--- config.mk ---
export PLATFORM = ihp-sg13g2
export DESIGN_NAME = pwm_simple_core
export DESIGN_NICKNAME = d
export VERILOG_FILES = /design/src/rtl/pwm_simple_core.sv
export SDC_FILE = /design/constraint.sdc
export NUM_CORES = 1
export LEC_CHECK = 0
export ABC_CLOCK_PERIOD_IN_PS = 1600
export BUFFER_PORTS_ARGS = -buffer_cell sg13g2_buf_2
export CAP_MARGIN = 20
export CORE_AREA = 20 20 83 86
export DETAILED_ROUTE_END_ITERATION = 16
export DIE_AREA = 0 0 103 106
export PLACE_DENSITY_LB_ADDON = 0.25
export SETUP_SLACK_MARGIN = 0.02
export SKIP_CTS_REPAIR_TIMING = 1
export SLEW_MARGIN = 20
export SYNTH_ARGS = -nofsm -noshare
export SYNTH_HDL_FRONTEND = slang
export SYNTH_SLANG_ARGS = --single-unit
--- constraint.sdc ---
create_clock -name clock -period 1.6 [get_ports clock]
set_input_delay 0.4 -clock clock [delete_from_list [all_inputs] [get_ports clock]]
set_output_delay 0.4 -clock clock [all_outputs]
set_load 0.005 [all_outputs]
--- src/rtl/pwm_simple_core.sv ---
// pwm_simple_core: fixed-duty, phase-correct (centre-aligned) PWM generator.
// An up/down counter sweeps 0..MAX..0. A registered compare against the
// static duty threshold drives the output pin, so the period is 2*MAX clocks
// and the high time is 2*PWM_DUTY_CYCLE clocks.
module pwm_simple_core #(
  parameter int unsigned PWM_RES        = 8,
  parameter int unsigned PWM_DUTY_CYCLE = 127
) (
  input  logic clock,
  input  logic reset_n,
  output logic pwm_output
);

  localparam int unsigned MAX_I = (1 << PWM_RES) - 1;
  localparam int unsigned CMP_W = PWM_RES + 1;

  localparam logic [PWM_RES-1:0] CNT_MAX    = PWM_RES'(MAX_I);
  localparam logic [PWM_RES-1:0] CNT_MAX_M1 = PWM_RES'(MAX_I - 1);
  localparam logic [PWM_RES-1:0] CNT_ONE    = PWM_RES'(1);
  localparam logic [PWM_RES-1:0] CNT_ZERO   = '0;

  // The threshold is compared one bit wider than the counter, so that a duty
  // of MAX still compares correctly against count == MAX.
  localparam logic [CMP_W-1:0] DUTY = CMP_W'(PWM_DUTY_CYCLE);

  // Reject illegal configurations when the design is elaborated.
  generate
    if (PWM_RES < 2 || PWM_RES > 16) begin : g_bad_res
      $error("pwm_simple_core: PWM_RES=%0d outside legal range 2..16", PWM_RES);
    end
    if (PWM_DUTY_CYCLE > MAX_I) begin : g_bad_duty
      $error("pwm_simple_core: PWM_DUTY_CYCLE=%0d exceeds 2^PWM_RES-1=%0d",
             PWM_DUTY_CYCLE, MAX_I);
    end
  endgenerate

  typedef enum logic {
    DIR_UP   = 1'b0,
    DIR_DOWN = 1'b1
  } dir_e;

  logic [PWM_RES-1:0] count_q, count_d;
  dir_e               dir_q, dir_d;
  logic               pwm_q, pwm_d;
  logic [CMP_W-1:0]   count_ext;

  assign count_ext = {1'b0, count_q};

  // Next counter/direction state, plus the compare against the current state.
  // Each endpoint (MAX and 0) is visited for exactly one clock.
  always_comb begin
    count_d = count_q;
    dir_d   = dir_q;
    pwm_d   = 1'b0;
    if (dir_q == DIR_UP) begin
      pwm_d = (count_ext < DUTY);
      if (count_q == CNT_MAX_M1) begin
        count_d = CNT_MAX;
        dir_d   = DIR_DOWN;
      end else begin
        count_d = count_q + CNT_ONE;
      end
    end else begin
      // count >= 1 throughout the down phase, so no explicit != 0 term.
      pwm_d = (count_ext <= DUTY);
      if (count_q == CNT_ONE) begin
        count_d = CNT_ZERO;
        dir_d   = DIR_UP;
      end else begin
        count_d = count_q - CNT_ONE;
      end
    end
  end

  // State and registered output; reset clears everything immediately.
  always_ff @(posedge clock or negedge reset_n) begin
    if (!reset_n) begin
      count_q <= CNT_ZERO;
      dir_q   <= DIR_UP;
      pwm_q   <= 1'b0;
    end else begin
      count_q <= count_d;
      dir_q   <= dir_d;
      pwm_q   <= pwm_d;
    end
  end

  assign pwm_output = pwm_q;

endmodule

After elaboration in Yosys (flattened, before gate mapping)
Cells that the tools add are included.
{"block": "word_totals", "latchBits": 0, "register_bits": 10, "romBits": 0, "output_inout_bits": 1, "n_memories": 0, "ram_bits": 0}
{"block": "classes", "addsub": 2, "n_mul": 0, "shift": 0, "n_mux": 7, "reduce_logical": 0, "n_bitwise": 0, "order_cmp": 2, "eq_ne": 2, "div_mod_pow": 0}
{"cell": "$mux 8", "n": 3}
{"cell": "$add 8x1->8 const B", "n": 1}
{"cell": "$eq 8x1->1 const B", "n": 1}
{"cell": "$eq 8x8->1 const B", "n": 1}
{"cell": "$le 8x7->1 const B", "n": 1}
{"cell": "$lt 8x7->1 const B", "n": 1}
{"cell": "$sub 8x1->8 const B", "n": 1}
{"cell": "$mux 1", "n": 4}

Logic depth before layout (Yosys ltp)
Gate-level depths: netlist of the first run.
{"block": "depth", "depth_word": 3, "mapped_depth": 4}

Least setup slack after synthesis of the first run
OpenSTA, ideal clock, no wires.
{"block": "synth_timing", "path_kind": "flip-flop to flip-flop", "from": "register count_q[3]", "to": "register count_q[7]", "required_time_ps": 1477, "slack_ps": 799, "path_buffers": 0, "setup_time_ps": 123, "arrival_ps": 678, "path_stages_with_launch": 5, "cell_sequence": "dfrbpq_1 > and3_1 > nand4_1 > o21ai_1 > xor2_1"}
{"block": "synth_between", "elab_chain_len": 3, "elab_cells_between_ends": 7, "classes_between": "add/sub: 2; eq/ne: 2; mux: 3"}
{"item": "start, declared", "line_no": "42", "source": "logic [PWM_RES-1:0] count_q, count_d;"}
{"item": "start signal, assigned", "line_no": "82", "source": "count_q <= count_d;"}
{"item": "$add 8x1->8, or another cell as far along", "line_no": "61", "source": "count_d = count_q + CNT_ONE;"}
{"item": "$mux 8, on equally long branches", "line_no": "57, 66"}
{"item": "$mux 8 (*)", "line_no": "55", "source": "if (dir_q == DIR_UP) begin"}
{"item": "via count_d[7]", "line_no": "42"}
Mark *: on every way through the listed nets, which the timed path passes. The rest lies on a longest branch.

Worst setup path after layout of the first run
Same ends and word-level chain as after synthesis.

==> results of run 1 <==
## through the flow
stage	instance area, um^2	instances
6_report	909	50
5_1_grt	909	50
4_1_cts	909	50
3_5_place_dp	882	47
3_3_place_gp	882	47
2_1_floorplan	856	44
## cell usage after synthesis
library cell,number
sg13g2_dfrbpq_1,10
sg13g2_a22oi_1,3
sg13g2_and2_1,4
sg13g2_and3_1,1
sg13g2_nor2b_2,1
sg13g2_nor3_2,1
sg13g2_a21oi_1,1
sg13g2_nor2_1,5
sg13g2_xnor2_1,5
sg13g2_nand2b_1,1
sg13g2_nor2b_1,2
sg13g2_o21ai_1,2
sg13g2_inv_1,2
sg13g2_nand3b_1,1
sg13g2_nand4_1,2
sg13g2_xor2_1,2
sg13g2_mux2_1,1
## power by group through the flow
stage	combinational [uW]	sequential, uW	clock, uW
2_1_floorplan	0.00456	328	0
3_3_place_gp	4.11	328	0
3_5_place_dp	4.18	328	0
4_1_cts	4.20	323	88.3
5_1_grt	4.46	322	99.9
6_report	4.12	323	84.1
## cells by family after synthesis
group           after synthesis  synth area share (%)
mux                           1                  2.12
buf+inv                       2                  1.27
compound gates                6                  6.98
xor+xnor                      7                  11.9
flops                        10                  57.2
simple gates                 18                  20.6
## registers in the layout, summed over array words and instances, names as in the netlist
name / cells
count_q: 8
dir_q: 1
pwm_output: 1
## routing by layer
metal	track usage (%)	routed length (um)	vias up
Metal4	0	17	0
Metal3	2.40	474	2
Metal1	-	-	169
Metal5	0	0	-
Metal2	3.95	574	136
## path summary, 6_finish.rpt
check,start,end,slack [ns],cells after the start
min reg2reg,count_q[0],count_q[0],0.30,1
min,count_q[0],count_q[0],0.30,1
max reg2reg,count_q[3],count_q[7],0.68,4
max,count_q[3],count_q[7],0.68,4
max in group asynchronous,reset_n,count_q[5],0.92,2
min in group asynchronous,reset_n,count_q[4],0.45,1
## worst max-delay path: cells and delay by family, from the launching register on
family,cells,cell delay [ns]
simple gates,2,0.34
flops,1,0.26
compound gates,1,0.08
xor+xnor,1,0.12
## final cells by class
class                      count  area [um^2]
timing repair buffer           3         25.4
multi-input combinational     32          356
fill                         263         2860
inverter                       2         10.9
sequential                    10          490
clock buffer                   3         27.2
## cells in the final DEF, fill, tap and decap left out
| cell | netlist | layout |
|---|---|---|
| sg13g2_nand3b_1 | 1 | 1 |
| sg13g2_buf_2 | 0 | 5 |
| sg13g2_nor2b_2 | 1 | 1 |
| sg13g2_buf_1 | 0 | 1 |
| sg13g2_nor3_2 | 1 | 1 |
| sg13g2_and2_1 | 4 | 4 |
| sg13g2_mux2_1 | 1 | 1 |
| sg13g2_a21oi_1 | 1 | 1 |
| sg13g2_xor2_1 | 2 | 2 |
| sg13g2_a22oi_1 | 3 | 3 |
| sg13g2_and3_1 | 1 | 1 |
| sg13g2_o21ai_1 | 2 | 2 |
| sg13g2_xnor2_1 | 5 | 5 |
| sg13g2_nand4_1 | 2 | 2 |
| sg13g2_nor2b_1 | 2 | 2 |
| sg13g2_nor2_1 | 5 | 5 |
| sg13g2_dfrbpq_1 | 10 | 10 |
| sg13g2_inv_1 | 2 | 2 |
| sg13g2_nand2b_1 | 1 | 1 |
==> impl_table.tex, run 1 <==
\begin{tabular}{lr}
\hline
Metric & Value \\
\hline
\multicolumn{2}{l}{\textbf{Run status}} \\
\quad Result of the run & finished clean \\
\multicolumn{2}{l}{\textbf{Clock tree}} \\
\quad Clock buffer count from CTS & 3 \\
\quad Number of sinks on the clock net & 10 \\
\quad Register clock-pin slew on the reported worst setup and hold paths & roughly 0.050 ns \\
\quad Number of buffers on the longest clock path & 2 \\
\quad CTS Root Cell & sg13g2\_buf\_2 \\
\quad Clock tree from TritonCTS & done \\
\quad CTS H-tree depth & 1 \\
\quad Clock latency on the worst-skew pair & around 0.15 ns \\
\multicolumn{2}{l}{\textbf{Synthesis}} \\
\quad Warning count from the yosys run & 1 \\
\quad Synthesis-stage register bit count & 10 \\
\quad Share of the synthesized area in the top cell type & around 57\% \\
\quad Post-synth cell types & 17 \\
\quad Dominant cell type by area after synthesis & sg13g2\_dfrbpq\_1 \\
\quad Part of the Yosys area used for sequential elements & 57.2\% \\
\quad Top cells by area in the synthesized netlist & sg13g2\_dfrbpq\_1, sg13g2\_xnor2\_1, sg13g2\_and2\_1, sg13g2\_nor2\_1, sg13g2\_a22oi\_1 \\
\quad Synth Cell Area & 856 um\^{}2 \\
\quad Avg Synthesized Cell Area & about 19 um\^{}2 \\
\quad Post-Synthesis Net Count & 46 \\
\quad Synth Instances & 44 \\
\multicolumn{2}{l}{\textbf{Timing}} \\
\quad Worst Hold Margin & 0.300 ns \\
\quad Final critical-path setup slack & 0.676 ns \\
\quad Worst setup skew after layout & just under 0.002 ns \\
\quad Shortest clock period the worst path allows after layout & 0.924 ns \\
\quad Pin slew with the least headroom to its limit & 0.169 ns \\
\quad Fin crit share & 57.7\% \\
\quad Worst slew margin & 93.3\% \\
\quad Max Clk Rate & 1080 MHz \\
\quad Max-slew violations & 0 \\
\quad Accumulated negative setup slack & 0 ns \\
\quad RSZ-0062 raised after global routing & no \\
\quad Number of max-fanout violations in the final report & 0 \\
\quad Setup-failing EPs final & 0 \\
\quad Hold Violations, Final & 0 \\
\multicolumn{2}{l}{\textbf{Cells and area}} \\
\quad Share of final-layout standard cells stronger than drive strength 1 & 14.0\% \\
\quad Area added between synthesis and finish & 6.14\% \\
\quad Net count reported at finish & 54 \\
\quad Final core utilization & 24.1\% \\
\quad Number of antenna repair diodes & 0 \\
\multicolumn{2}{l}{\textbf{Setup path}} \\
\quad Maximum fanout along the worst path & 6 \\
\quad Crit path arrival time & 0.96 ns \\
\quad Worst Path Required & 1.63 ns \\
\quad Category of the worst setup path capture point & register \\
\quad Critical path startpoint category & register \\
\quad Crit path max-delay cell type & sg13g2\_dfrbpq\_1 \\
\quad CP Cell Sequence & and3\_1 -> nand4\_1 -> o21ai\_1 -> xor2\_1 \\
\quad Longest individual stage delay on the worst path & 0.26 ns \\
\quad Path type of the worst setup path & register to register \\
\multicolumn{2}{l}{\textbf{Detailed routing}} \\
\quad Total detailed-routing wirelength & 1.07 mm \\
\quad Length of the first detailed-routing pass in iterations & 3 \\
\quad Final antenna-violating net count & 0 \\
\quad Routed vias/inst & 6.14 \\
\quad Initial DRC Count & 9 \\
\quad Remaining DRCs & 0 \\
\quad Number of vias in the routed layout & approximately 300 \\
\quad Per-cell routed wire length & 21.3 um \\
\multicolumn{2}{l}{\textbf{Placement}} \\
\quad Weighted congestion at the end of routability-driven global placement & 0.453 \\
\quad Number of port buffers & 2 \\
\quad Post-DP HPWL & 836 um \\
\quad Worst setup slack before clock tree synthesis & 0.690 ns \\
\multicolumn{2}{l}{\textbf{Power}} \\
\quad Net Sw Frac & 12.1\% \\
\quad Share of power burned in the clock network & 20.4\% \\
\quad Post-route total power & roughly 400 uW \\
\quad Part of the total power dissipated in combinational logic & roughly 1.0\% \\
\quad Net Switching & 49.8 uW \\
\quad Worst-case vdd ir drop & 0.00205 V \\
\quad Sequential share of power & 78.6\% \\
\quad Power Internal & 361 uW \\
\quad Leakage power of the design & 0.182 uW \\
\quad Power per cell area & 452 mW/mm\^{}2 \\
\multicolumn{2}{l}{\textbf{Die}} \\
\quad DIE WIDTH & 103 um \\
\quad Floorplan core area & 0.00377 mm\^{}2 \\
\quad Tap cell count & 0 \\
\quad Boundary pin count & 3 \\
\quad Row count & 16 \\
\quad Die extent in y & 106 um \\
\quad Overall die area & 0.0109 mm\^{}2 \\
\quad Initial cell density of the core & 22.7\% \\
\multicolumn{2}{l}{\textbf{Global route}} \\
\quad Via count of the first global-routing pass & 307 \\
\quad Total congestion overflow & 0 \\
\quad Initial antenna violation count & 0 \\
\quad Wire length of the first global-routing pass & approximately 1.7 mm \\
\quad Pin count of the biggest net entering global routing & 7 \\
\quad Global routing usage summed across all routing layers & 1.53\% \\
\multicolumn{2}{l}{\textbf{Hold path}} \\
\quad Min-delay worst type & register to register \\
\multicolumn{2}{l}{\textbf{Job}} \\
\quad Max cap viols & 0 \\
\hline
\end{tabular}
(Power assumes the default switching activity.)
==> run 2: changes to the inputs <==
--- a/config.mk
+++ b/config.mk
@@ -5,7 +5,7 @@
 export SDC_FILE = /design/constraint.sdc
 export NUM_CORES = 1
 export LEC_CHECK = 0
-export ABC_CLOCK_PERIOD_IN_PS = 1600
+export ABC_CLOCK_PERIOD_IN_PS = 800
 export BUFFER_PORTS_ARGS = -buffer_cell sg13g2_buf_2
 export CAP_MARGIN = 20
 export CORE_AREA = 20 20 83 86
==> constraint.sdc (replaced) <==
create_clock -name clock -period 0.8 [get_ports clock]
set_input_delay 0.2 -clock clock [delete_from_list [all_inputs] [get_ports clock]]
set_output_delay 0.2 -clock clock [all_outputs]
set_load 0.005 [all_outputs]
==> run 2 against run 1 <==
Global-route usage is 0.20 points higher; final cell count is 30% higher; wire length is 21% higher; worst hold slack worse by 0.023 ns; clock skew hardly changed; clock-buffer cell count is 1 higher; total power is 110% higher; maximum frequency is 16% higher; sequential share of layout area is 6.1 points lower; die area stayed put; utilization is 3.7 points higher; critical path type unchanged; critical endpoint unchanged.
==> impl_table.tex, run 2 (synthesis results as in run 1) <==
\begin{tabular}{lr}
\hline
Metric & Value \\
\hline
\multicolumn{2}{l}{\textbf{Run status}} \\
\quad Result of the run & finished clean (unchanged) \\
\multicolumn{2}{l}{\textbf{Placement}} \\
\quad Weighted congestion at the end of routability-driven global placement & 0.453 (unchanged) \\
\quad Inst Count DP & 57 (was 47) \\
\quad Post-DP HPWL & 913 um (was 836 um) \\
\quad Worst setup slack before clock tree synthesis & -0.00260 ns (was 0.690 ns) \\
\quad Number of port buffers & 2 (unchanged) \\
\multicolumn{2}{l}{\textbf{Power}} \\
\quad Power per cell area & 819 mW/mm\^{}2 (was 452 mW/mm\^{}2) \\
\quad Post-route total power & 858 uW (was 411 uW) \\
\quad Worst-case vdd ir drop & 0.00305 V (was 0.00205 V) \\
\quad Leakage power of the design & 0.175 uW (was 0.182 uW) \\
\multicolumn{2}{l}{\textbf{Hold path}} \\
\quad Min-delay worst type & input pin to async pin (was register to register) \\
\multicolumn{2}{l}{\textbf{Die}} \\
\quad DIE WIDTH & 103 um (unchanged) \\
\quad Floorplan core area & 0.00377 mm\^{}2 (unchanged) \\
\quad Die extent in y & 106 um (unchanged) \\
\quad Initial cell density of the core & 22.7\% (unchanged) \\
\quad Row count & 16 (unchanged) \\
\quad Boundary pin count & 3 (unchanged) \\
\quad Overall die area & 0.0109 mm\^{}2 (unchanged) \\
\quad Tap cell count & 0 (unchanged) \\
\multicolumn{2}{l}{\textbf{Cells and area}} \\
\quad Flip-flop count of the largest register, all copies and words added & 8 (unchanged) \\
\quad Most frequent cells in the layout & sg13g2\_buf\_1, sg13g2\_buf\_2, sg13g2\_dfrbpq\_2 (was sg13g2\_dfrbpq\_1, sg13g2\_nor2\_1, sg13g2\_xnor2\_1, sg13g2\_buf\_2, sg13g2\_and2\_1) \\
\quad Top register by number of flip-flops & count\_q (unchanged) \\
\quad Most frequent standard cell in the layout excluding fill and tap cells & sg13g2\_buf\_1 (was sg13g2\_dfrbpq\_1) \\
\quad \# fillers & 260 (was 263) \\
\quad Area added between synthesis and finish & 22.5\% (was 6.14\%) \\
\quad Share of final-layout standard cells stronger than drive strength 1 & 30.8\% (was 14.0\%) \\
\quad Number of antenna repair diodes & 0 (unchanged) \\
\quad Final Instance Count excl. Fillers & 65 (was 50) \\
\quad Net count reported at finish & 68 (was 54) \\
\multicolumn{2}{l}{\textbf{Setup path}} \\
\quad Path type of the worst setup path & register to register (unchanged) \\
\quad Critical path startpoint category & register (unchanged) \\
\quad Maximum fanout along the worst path & 3 (was 6) \\
\quad Category of the worst setup path capture point & register (unchanged) \\
\quad CP Cell Sequence & nor3\_2 -> nand3b\_1 -> o21ai\_1 -> xor2\_1 (was and3\_1 -> nand4\_1 -> o21ai\_1 -> xor2\_1) \\
\quad Worst Path Required & 0.85 ns (was 1.63 ns) \\
\quad Crit path arrival time & 0.85 ns (was 0.96 ns) \\
\quad Longest individual stage delay on the worst path & 0.20 ns (was 0.26 ns) \\
\quad Crit path max-delay cell type & sg13g2\_dfrbpq\_2 (was sg13g2\_dfrbpq\_1) \\
\multicolumn{2}{l}{\textbf{Timing}} \\
\quad Number of max-fanout violations in the final report & 0 (unchanged) \\
\quad Worst slew margin & 95.4\% (was 93.3\%) \\
\quad Shortest clock period the worst path allows after layout & 0.798 ns (was 0.924 ns) \\
\quad RSZ-0062 raised after global routing & yes (was no) \\
\quad Max Clk Rate & 1250 MHz (was 1080 MHz) \\
\quad Setup-failing EPs final & 0 (unchanged) \\
\quad Fin crit share & 99.8\% (was 57.7\%) \\
\quad Pin slew with the least headroom to its limit & 0.115 ns (was 0.169 ns) \\
\quad Max-slew violations & 0 (unchanged) \\
\quad Worst setup skew after layout & 0.00178 ns (was 0.00198 ns) \\
\quad Final critical-path setup slack & 0.00177 ns (was 0.676 ns) \\
\quad Hold Violations, Final & 0 (unchanged) \\
\multicolumn{2}{l}{\textbf{Detailed routing}} \\
\quad Length of the first detailed-routing pass in iterations & 2 (was 3) \\
\quad Remaining DRCs & 0 (unchanged) \\
\quad Number of vias in the routed layout & 352 (was 307) \\
\quad Wire length on Metal2 & 736 um (was 574 um) \\
\quad Routed vias/inst & 5.42 (was 6.14) \\
\quad Metal4 WL post-DR & 15 um (was 17 um) \\
\quad Final antenna-violating net count & 0 (unchanged) \\
\quad WL Metal3 & 541 um (was 474 um) \\
\quad Per-cell routed wire length & 19.9 um (was 21.3 um) \\
\quad Initial DRC Count & 5 (was 9) \\
\quad Total detailed-routing wirelength & 1.29 mm (was 1.07 mm) \\
\multicolumn{2}{l}{\textbf{Clock tree}} \\
\quad CTS Root Cell & sg13g2\_buf\_2 (unchanged) \\
\quad CTS H-tree depth & 1 (unchanged) \\
\quad Register clock-pin slew on the reported worst setup and hold paths & 0.06 ns (was 0.05 ns) \\
\quad Number of buffers on the longest clock path & 2 (unchanged) \\
\quad Clock latency on the worst-skew pair & 0.16 ns (was 0.15 ns) \\
\quad Number of sinks on the clock net & 10 (unchanged) \\
\quad Clock tree from TritonCTS & done (unchanged) \\
\quad Clock buffer count from CTS & 3 (unchanged) \\
\multicolumn{2}{l}{\textbf{Global route}} \\
\quad Pin count of the biggest net entering global routing & 8 (was 7) \\
\quad Wire length of the first global-routing pass & 2.04 mm (was 1.71 mm) \\
\quad Total congestion overflow & 0 (unchanged) \\
\quad Global routing usage summed across all routing layers & 1.73\% (was 1.53\%) \\
\quad Via count of the first global-routing pass & 368 (was 307) \\
\quad Initial antenna violation count & 0 (unchanged) \\
\multicolumn{2}{l}{\textbf{Job}} \\
\quad Max cap viols & 0 (unchanged) \\
\hline
\end{tabular}
run 2: cell types whose count changed in the layout (fill, tap and decap cells not counted):
cell	change
sg13g2_buf_1	+14
sg13g2_dfrbpq_1	-6
sg13g2_dfrbpq_2	+6
sg13g2_and2_1	-3
sg13g2_and2_2	+3
sg13g2_a21oi_1	-1
sg13g2_a21oi_2	+1
sg13g2_buf_2	+1
sg13g2_nor2_1	-1
sg13g2_nor2_2	+1
sg13g2_nor2b_1	-1
sg13g2_nor2b_2	+1
run 2: area by class of cell:
class                           instances  area (um^2)  area share (%)
Inverter                                2         10.9            1.04
Timing Repair Buffer                   17          129            12.3
Clock buffer                            4         34.5            3.29
Multi-Input combinational cell         32          374            35.6
Sequential cell                        10          501            47.8
run 2: worst paths after layout:
kind | start | to | slack (ns) | depth (start not counted)
worst max register to register | count_q[4] | count_q[7] | 0.002 | 4
max in group asynchronous | reset_n | count_q[3] | 0.38 | 2
worst min-delay path | reset_n | count_q[0] | 0.28 | 1
min in group clock | count_q[7] | pwm_output | 0.30 | 1
worst max-delay path | count_q[4] | count_q[7] | 0.002 | 4
worst min register to register | count_q[7] | pwm_output | 0.30 | 1
run 2: power breakdown:
| group | switching, uW | internal (uW) |
|---|---|---|
| Combinational | 6.84 | 2.56 |
| Clock | 112 | 88.7 |
| Sequential | 0 | 648 |
| Total | 119 | 740 |
run 2: worst max-delay path: cells and delay by family (launching register included):
kind,cells,cell delay (ns)
compound gates,1,0.13
simple gates,2,0.24
flops,1,0.20
xor+xnor,1,0.11
run 2: layer usage:
| layer | vias up | global-route usage, % | part of all wire (%) |
|---|---|---|---|
| Metal4 | 0 | 0 | 1.2 |
| Metal2 | 150 | 4.74 | 57 |
| Metal3 | 4 | 2.53 | 42 |
| Metal1 | 198 | - | - |
| Metal5 | - | 0 | 0 |
run 2: stage by stage:
step           hold slack [ns]  instance area, um^2  setup TNS [ns]  util, %
2_1_floorplan            0.257                  858               0        -
3_3_place_gp             0.264                  958         -0.0295     25.4
3_5_place_dp             0.271                  958        -0.00321     25.4
4_1_cts                  0.278                  992         -0.0793     26.3
5_1_grt                  0.275                 1050          -0.177     27.8
6_report                 0.277                 1050               0     27.8
==> run 3: changes to the inputs <==
--- a/config.mk
+++ b/config.mk
@@ -5,12 +5,15 @@
 export SDC_FILE = /design/constraint.sdc
 export NUM_CORES = 1
 export LEC_CHECK = 0
+export ABC_AREA = 1
 export ABC_CLOCK_PERIOD_IN_PS = 800
 export BUFFER_PORTS_ARGS = -buffer_cell sg13g2_buf_2
 export CAP_MARGIN = 20
 export CORE_AREA = 20 20 83 86
+export CTS_BUF_LIST = sg13g2_buf_16
 export DETAILED_ROUTE_END_ITERATION = 16
 export DIE_AREA = 0 0 103 106
+export GPL_TIMING_DRIVEN = 0
 export PLACE_DENSITY_LB_ADDON = 0.25
 export SETUP_SLACK_MARGIN = 0.02
 export SKIP_CTS_REPAIR_TIMING = 1
==> run 3 against run 2 <==
The run now ends with setup timing unresolved; total power rose by 59%; maximum frequency fell by 0.86%; sequential share of layout area fell by 7.7 points; worst hold slack got worse by 0.018 ns; critical path depth rose by 1; register-to-register slack barely moved; first-iteration DRC count rose to 5.0 times the previous value.
==> impl_table.tex, run 3 <==
\begin{tabular}{lr}
\hline
Metric & Value \\
\hline
\multicolumn{2}{l}{\textbf{Run status}} \\
\quad Result of the run & finished with violations (was finished clean) \\
\quad Violations in the final reports & setup timing \\
\multicolumn{2}{l}{\textbf{Cells and area}} \\
\quad \# fillers & 251 (was 260) \\
\quad Flip-flop count of the largest register, all copies and words added & 8 (unchanged) \\
\quad Final core utilization & 33.2\% (was 27.8\%) \\
\quad Top register by number of flip-flops & count\_q (unchanged) \\
\quad Share of final-layout standard cells stronger than drive strength 1 & 30.1\% (was 30.8\%) \\
\quad Most frequent cells in the layout & sg13g2\_nand2\_1, sg13g2\_nand3\_1, sg13g2\_inv\_1, sg13g2\_buf\_1, sg13g2\_dfrbpq\_2 (was sg13g2\_buf\_1, sg13g2\_buf\_2, sg13g2\_dfrbpq\_2) \\
\quad Number of antenna repair diodes & 0 (unchanged) \\
\quad Most frequent standard cell in the layout excluding fill and tap cells & sg13g2\_nand2\_1 (was sg13g2\_buf\_1) \\
\quad Net count reported at finish & 87 (was 68) \\
\quad Area added between synthesis and finish & 25.4\% (was 22.5\%) \\
\quad Post-Layout Inst Area & 0.00125 mm\^{}2 (was 0.00105 mm\^{}2) \\
\multicolumn{2}{l}{\textbf{Die}} \\
\quad Row count & 16 (unchanged) \\
\quad Die extent in y & 106 um (unchanged) \\
\quad Floorplan core area & 0.00377 mm\^{}2 (unchanged) \\
\quad Boundary pin count & 3 (unchanged) \\
\quad Tap cell count & 0 (unchanged) \\
\quad Overall die area & 0.0109 mm\^{}2 (unchanged) \\
\quad DIE WIDTH & 103 um (unchanged) \\
\quad Initial cell density of the core & 26.5\% (was 22.7\%) \\
\multicolumn{2}{l}{\textbf{Setup path}} \\
\quad Slack of the worst reg-to-reg path & -0.005 ns (was 0.002 ns) \\
\quad CP most frequent cell & sg13g2\_nand2\_1 \\
\quad Category of the worst setup path capture point & register (unchanged) \\
\quad Worst Path Required & 0.80 ns (was 0.85 ns) \\
\quad Path type of the worst setup path & register to register (unchanged) \\
\quad Longest individual stage delay on the worst path & 0.21 ns (was 0.20 ns) \\
\quad Kind of cell adding the most delay to the critical path & simple AND/OR/NAND/NOR gates (unchanged) \\
\quad Crit path arrival time & 0.81 ns (was 0.85 ns) \\
\quad RR Startpoint & count\_q[4] (unchanged) \\
\quad CP Cell Sequence & nor3\_2 -> nand3\_1 -> nand2\_1 -> nand2\_1 -> nand2\_1 (was nor3\_2 -> nand3b\_1 -> o21ai\_1 -> xor2\_1) \\
\quad R2r worst-path depth & 5 (was 4) \\
\quad Reg2Reg Capture Point & count\_q[7] (unchanged) \\
\quad Count of buffer and inverter cells on the critical path & 0 (unchanged) \\
\quad Maximum fanout along the worst path & 5 (was 3) \\
\quad Critical path startpoint category & register (unchanged) \\
\quad Crit path max-delay cell type & sg13g2\_nor3\_2 (was sg13g2\_dfrbpq\_2) \\
\multicolumn{2}{l}{\textbf{Clock tree}} \\
\quad Clock latency on the worst-skew pair & 0.12 ns (was 0.16 ns) \\
\quad CTS Root Cell & sg13g2\_buf\_16 (was sg13g2\_buf\_2) \\
\quad Clock tree from TritonCTS & done (unchanged) \\
\quad Register clock-pin slew on the reported worst setup and hold paths & 0.02 ns (was 0.06 ns) \\
\quad CTS H-tree depth & 1 (unchanged) \\
\quad Number of sinks on the clock net & 10 (unchanged) \\
\quad Number of buffers on the longest clock path & 2 (unchanged) \\
\quad Clock buffer count from CTS & 3 (unchanged) \\
\multicolumn{2}{l}{\textbf{Detailed routing}} \\
\quad Final antenna-violating net count & 0 (unchanged) \\
\quad Per-cell routed wire length & 19.5 um (was 19.9 um) \\
\quad Routed vias/inst & 5.53 (was 5.42) \\
\quad Number of vias in the routed layout & 459 (was 352) \\
\quad Remaining DRCs & 0 (unchanged) \\
\quad Length of the first detailed-routing pass in iterations & 4 (was 2) \\
\quad Initial DRC Count & 25 (was 5) \\
\quad Total detailed-routing wirelength & 1.62 mm (was 1.29 mm) \\
\multicolumn{2}{l}{\textbf{Timing}} \\
\quad Max-slew violations & 0 (unchanged) \\
\quad Setup-failing EPs final & 3 (was 0) \\
\quad Final critical-path setup slack & -0.00518 ns (was 0.00177 ns) \\
\quad Pin slew with the least headroom to its limit & 0.243 ns (was 0.115 ns) \\
\quad Number of max-fanout violations in the final report & 0 (unchanged) \\
\quad Worst slew margin & 90.3\% (was 95.4\%) \\
\quad RSZ-0062 raised after global routing & yes (unchanged) \\
\quad Hold Violations, Final & 0 (unchanged) \\
\quad Fin crit share & 101\% (was 99.8\%) \\
\quad Worst setup skew after layout & 0.000492 ns (was 0.00178 ns) \\
\quad Shortest clock period the worst path allows after layout & 0.805 ns (was 0.798 ns) \\
\quad Max Clk Rate & 1240 MHz (was 1250 MHz) \\
\multicolumn{2}{l}{\textbf{Hold path}} \\
\quad Min-delay worst type & input pin to async pin (unchanged) \\
\multicolumn{2}{l}{\textbf{Global route}} \\
\quad Initial antenna violation count & 0 (unchanged) \\
\quad Total congestion overflow & 0 (unchanged) \\
\quad Global routing usage summed across all routing layers & 2.29\% (was 1.73\%) \\
\quad Wire length of the first global-routing pass & 2.57 mm (was 2.04 mm) \\
\quad Via count of the first global-routing pass & 453 (was 368) \\
\quad Pin count of the biggest net entering global routing & 9 (was 8) \\
\multicolumn{2}{l}{\textbf{Power}} \\
\quad Sequential share of power & 48.0\% (was 75.5\%) \\
\quad Power per cell area & 1090 mW/mm\^{}2 (was 819 mW/mm\^{}2) \\
\quad Part of the total power dissipated in combinational logic & 0.6\% (was 1.1\%) \\
\quad Worst-case vdd ir drop & 0.00718 V (was 0.00305 V) \\
\quad Leakage power of the design & 0.164 uW (was 0.175 uW) \\
\quad Net Switching & 162 uW (was 119 uW) \\
\quad Share of power burned in the clock network & 51.3\% (was 23.4\%) \\
\quad Power Internal & 1200 uW (was 740 uW) \\
\quad Net Sw Frac & 11.9\% (was 13.8\%) \\
\multicolumn{2}{l}{\textbf{Synthesis}} \\
\quad Proportion of synthesized area in mux cells & 0\% (was 2.12\%) \\
\quad Share of the synthesized area in the top cell type & 49.0\% (was 57.2\%) \\
\quad Avg Synthesized Cell Area & 14.5 um\^{}2 (was 19.5 um\^{}2) \\
\quad Dominant cell type by area after synthesis & sg13g2\_dfrbpq\_1 (unchanged) \\
\quad Top cells by area in the synthesized netlist & sg13g2\_dfrbpq\_1, sg13g2\_nand2\_1, sg13g2\_nand3\_1, sg13g2\_inv\_1, sg13g2\_nand2\_2 (was sg13g2\_dfrbpq\_1, sg13g2\_xnor2\_1, sg13g2\_and2\_1, sg13g2\_nor2\_1, sg13g2\_a22oi\_1) \\
\quad Synth Cell Area & 1000 um\^{}2 (was 856 um\^{}2) \\
\quad Synthesis-stage register bit count & 10 (unchanged) \\
\quad Most common cell in the netlist & sg13g2\_nand2\_1 (was sg13g2\_dfrbpq\_1) \\
\quad Top cells by instance count after synthesis & sg13g2\_nand2\_1, sg13g2\_nand3\_1, sg13g2\_dfrbpq\_1, sg13g2\_inv\_1, sg13g2\_nor2\_1 (was sg13g2\_dfrbpq\_1, sg13g2\_nor2\_1, sg13g2\_xnor2\_1, sg13g2\_and2\_1, sg13g2\_a22oi\_1) \\
\quad Post-Synthesis Net Count & 71 (was 46) \\
\quad Post-synth cell types & 14 (was 17) \\
\quad Xor/xnor share of the synthesized area & 4.36\% (was 11.9\%) \\
\quad Most frequently used flop master after synthesis & sg13g2\_dfrbpq\_1 (unchanged) \\
\quad Synth Instances & 69 (was 44) \\
\quad Part of the Yosys area used for sequential elements & 49.0\% (was 57.2\%) \\
\quad Warning count from the yosys run & 1 (unchanged) \\
\quad Dominant combinational cell family by area after synthesis & simple AND/OR/NAND/NOR gates (unchanged) \\
\quad Synthesized-area fraction occupied by ao, oa, aoi and oai cells & 5.44\% (was 6.98\%) \\
\quad Simple-gate share of the synthesized area & 35.2\% (was 20.6\%) \\
\multicolumn{2}{l}{\textbf{Placement}} \\
\quad Cell area after placement & 0.00103 mm\^{}2 (was 958 um\^{}2) \\
\quad Number of port buffers & 2 (unchanged) \\
\quad Weighted congestion at the end of routability-driven global placement & 0.453 (unchanged) \\
\quad Post-DP HPWL & 1.08 mm (was 913 um) \\
\multicolumn{2}{l}{\textbf{Job}} \\
\quad Max cap viols & 0 (unchanged) \\
\hline
\end{tabular}
[run 3: cell count changes after synthesis, moves of 4 or more]
cell / previous run / this run
sg13g2_nand2_2: 0 / 4
sg13g2_inv_1: 2 / 9
sg13g2_nand3_1: 0 / 11
sg13g2_and2_1: 4 / 0
sg13g2_nand2_1: 0 / 14
[run 3: cells by family after synthesis]
logic type	count (synthesis)
compound gates	6
flops	10
buf+inv	10
xor+xnor	3
simple gates	40
[run 3: worst max-delay path by stage]
stage | start | end | slack [ns] | depth (start not counted)
floorplan | dir_q | count_q[5] | 0.06 | 7
global placement | dir_q | count_q[6] | -0.05 | 6
detailed placement | dir_q | count_q[5] | -0.05 | 7
CTS | dir_q | count_q[7] | -0.07 | 6
global route | count_q[4] | count_q[6] | -0.06 | 5
finish | count_q[4] | count_q[7] | -0.005 | 5
[run 3: layout make-up]
class,count,area (um^2),area share [%]
Sequential cell,10,503,40.1
Inverter,10,59.9,4.78
Multi-Input combinational cell,49,472,37.6
Timing Repair Buffer,11,83.5,6.66
Clock buffer,3,136,10.9
[run 3: power groups by stage]
stage | registers (uW) | logic (uW) | clock network [uW]
after floorplan | 656 | 0.00638 | 0
after global placement | 655 | 8.00 | 0
after detailed placement | 655 | 9.25 | 0
after CTS | 651 | 9.13 | 716
after global routing | 655 | 9.82 | 734
final | 655 | 8.74 | 700
[run 3: worst reg2reg max path: stages (launching register included)]
cell and delay, ns:
sg13g2_dfrbpq_2 0.20, sg13g2_nor3_2 0.21, sg13g2_nand3_1 0.15, sg13g2_nand2_1 0.05
sg13g2_nand2_1 0.05, sg13g2_nand2_1 0.03
[run 3: through the flow]
step                power, uW  hold WS, ns  std cells  TNS (ns)  worst slack (ns)
finish                   1360        0.259         83  -0.00962          -0.00518
detailed placement        665        0.283         72    -0.183           -0.0549
floorplan                 656        0.252         69         0            0.0560
CTS                      1380        0.255         75    -0.232           -0.0706
global route             1400        0.258         83    -0.194           -0.0562
global placement          663        0.286         71    -0.149           -0.0461
[run 3: per-layer routing]
| layer | share of wire [%] | vias to the layer above | track usage (%) | wire length, um |
|---|---|---|---|---|
| Metal1 | - | 257 | - | - |
| Metal2 | 54 | 193 | 5.93 | 875 |
| Metal3 | 42 | 9 | 3.59 | 686 |
| Metal4 | 3.2 | 0 | 0 | 52 |
| Metal5 | 0 | - | 0 | 0 |
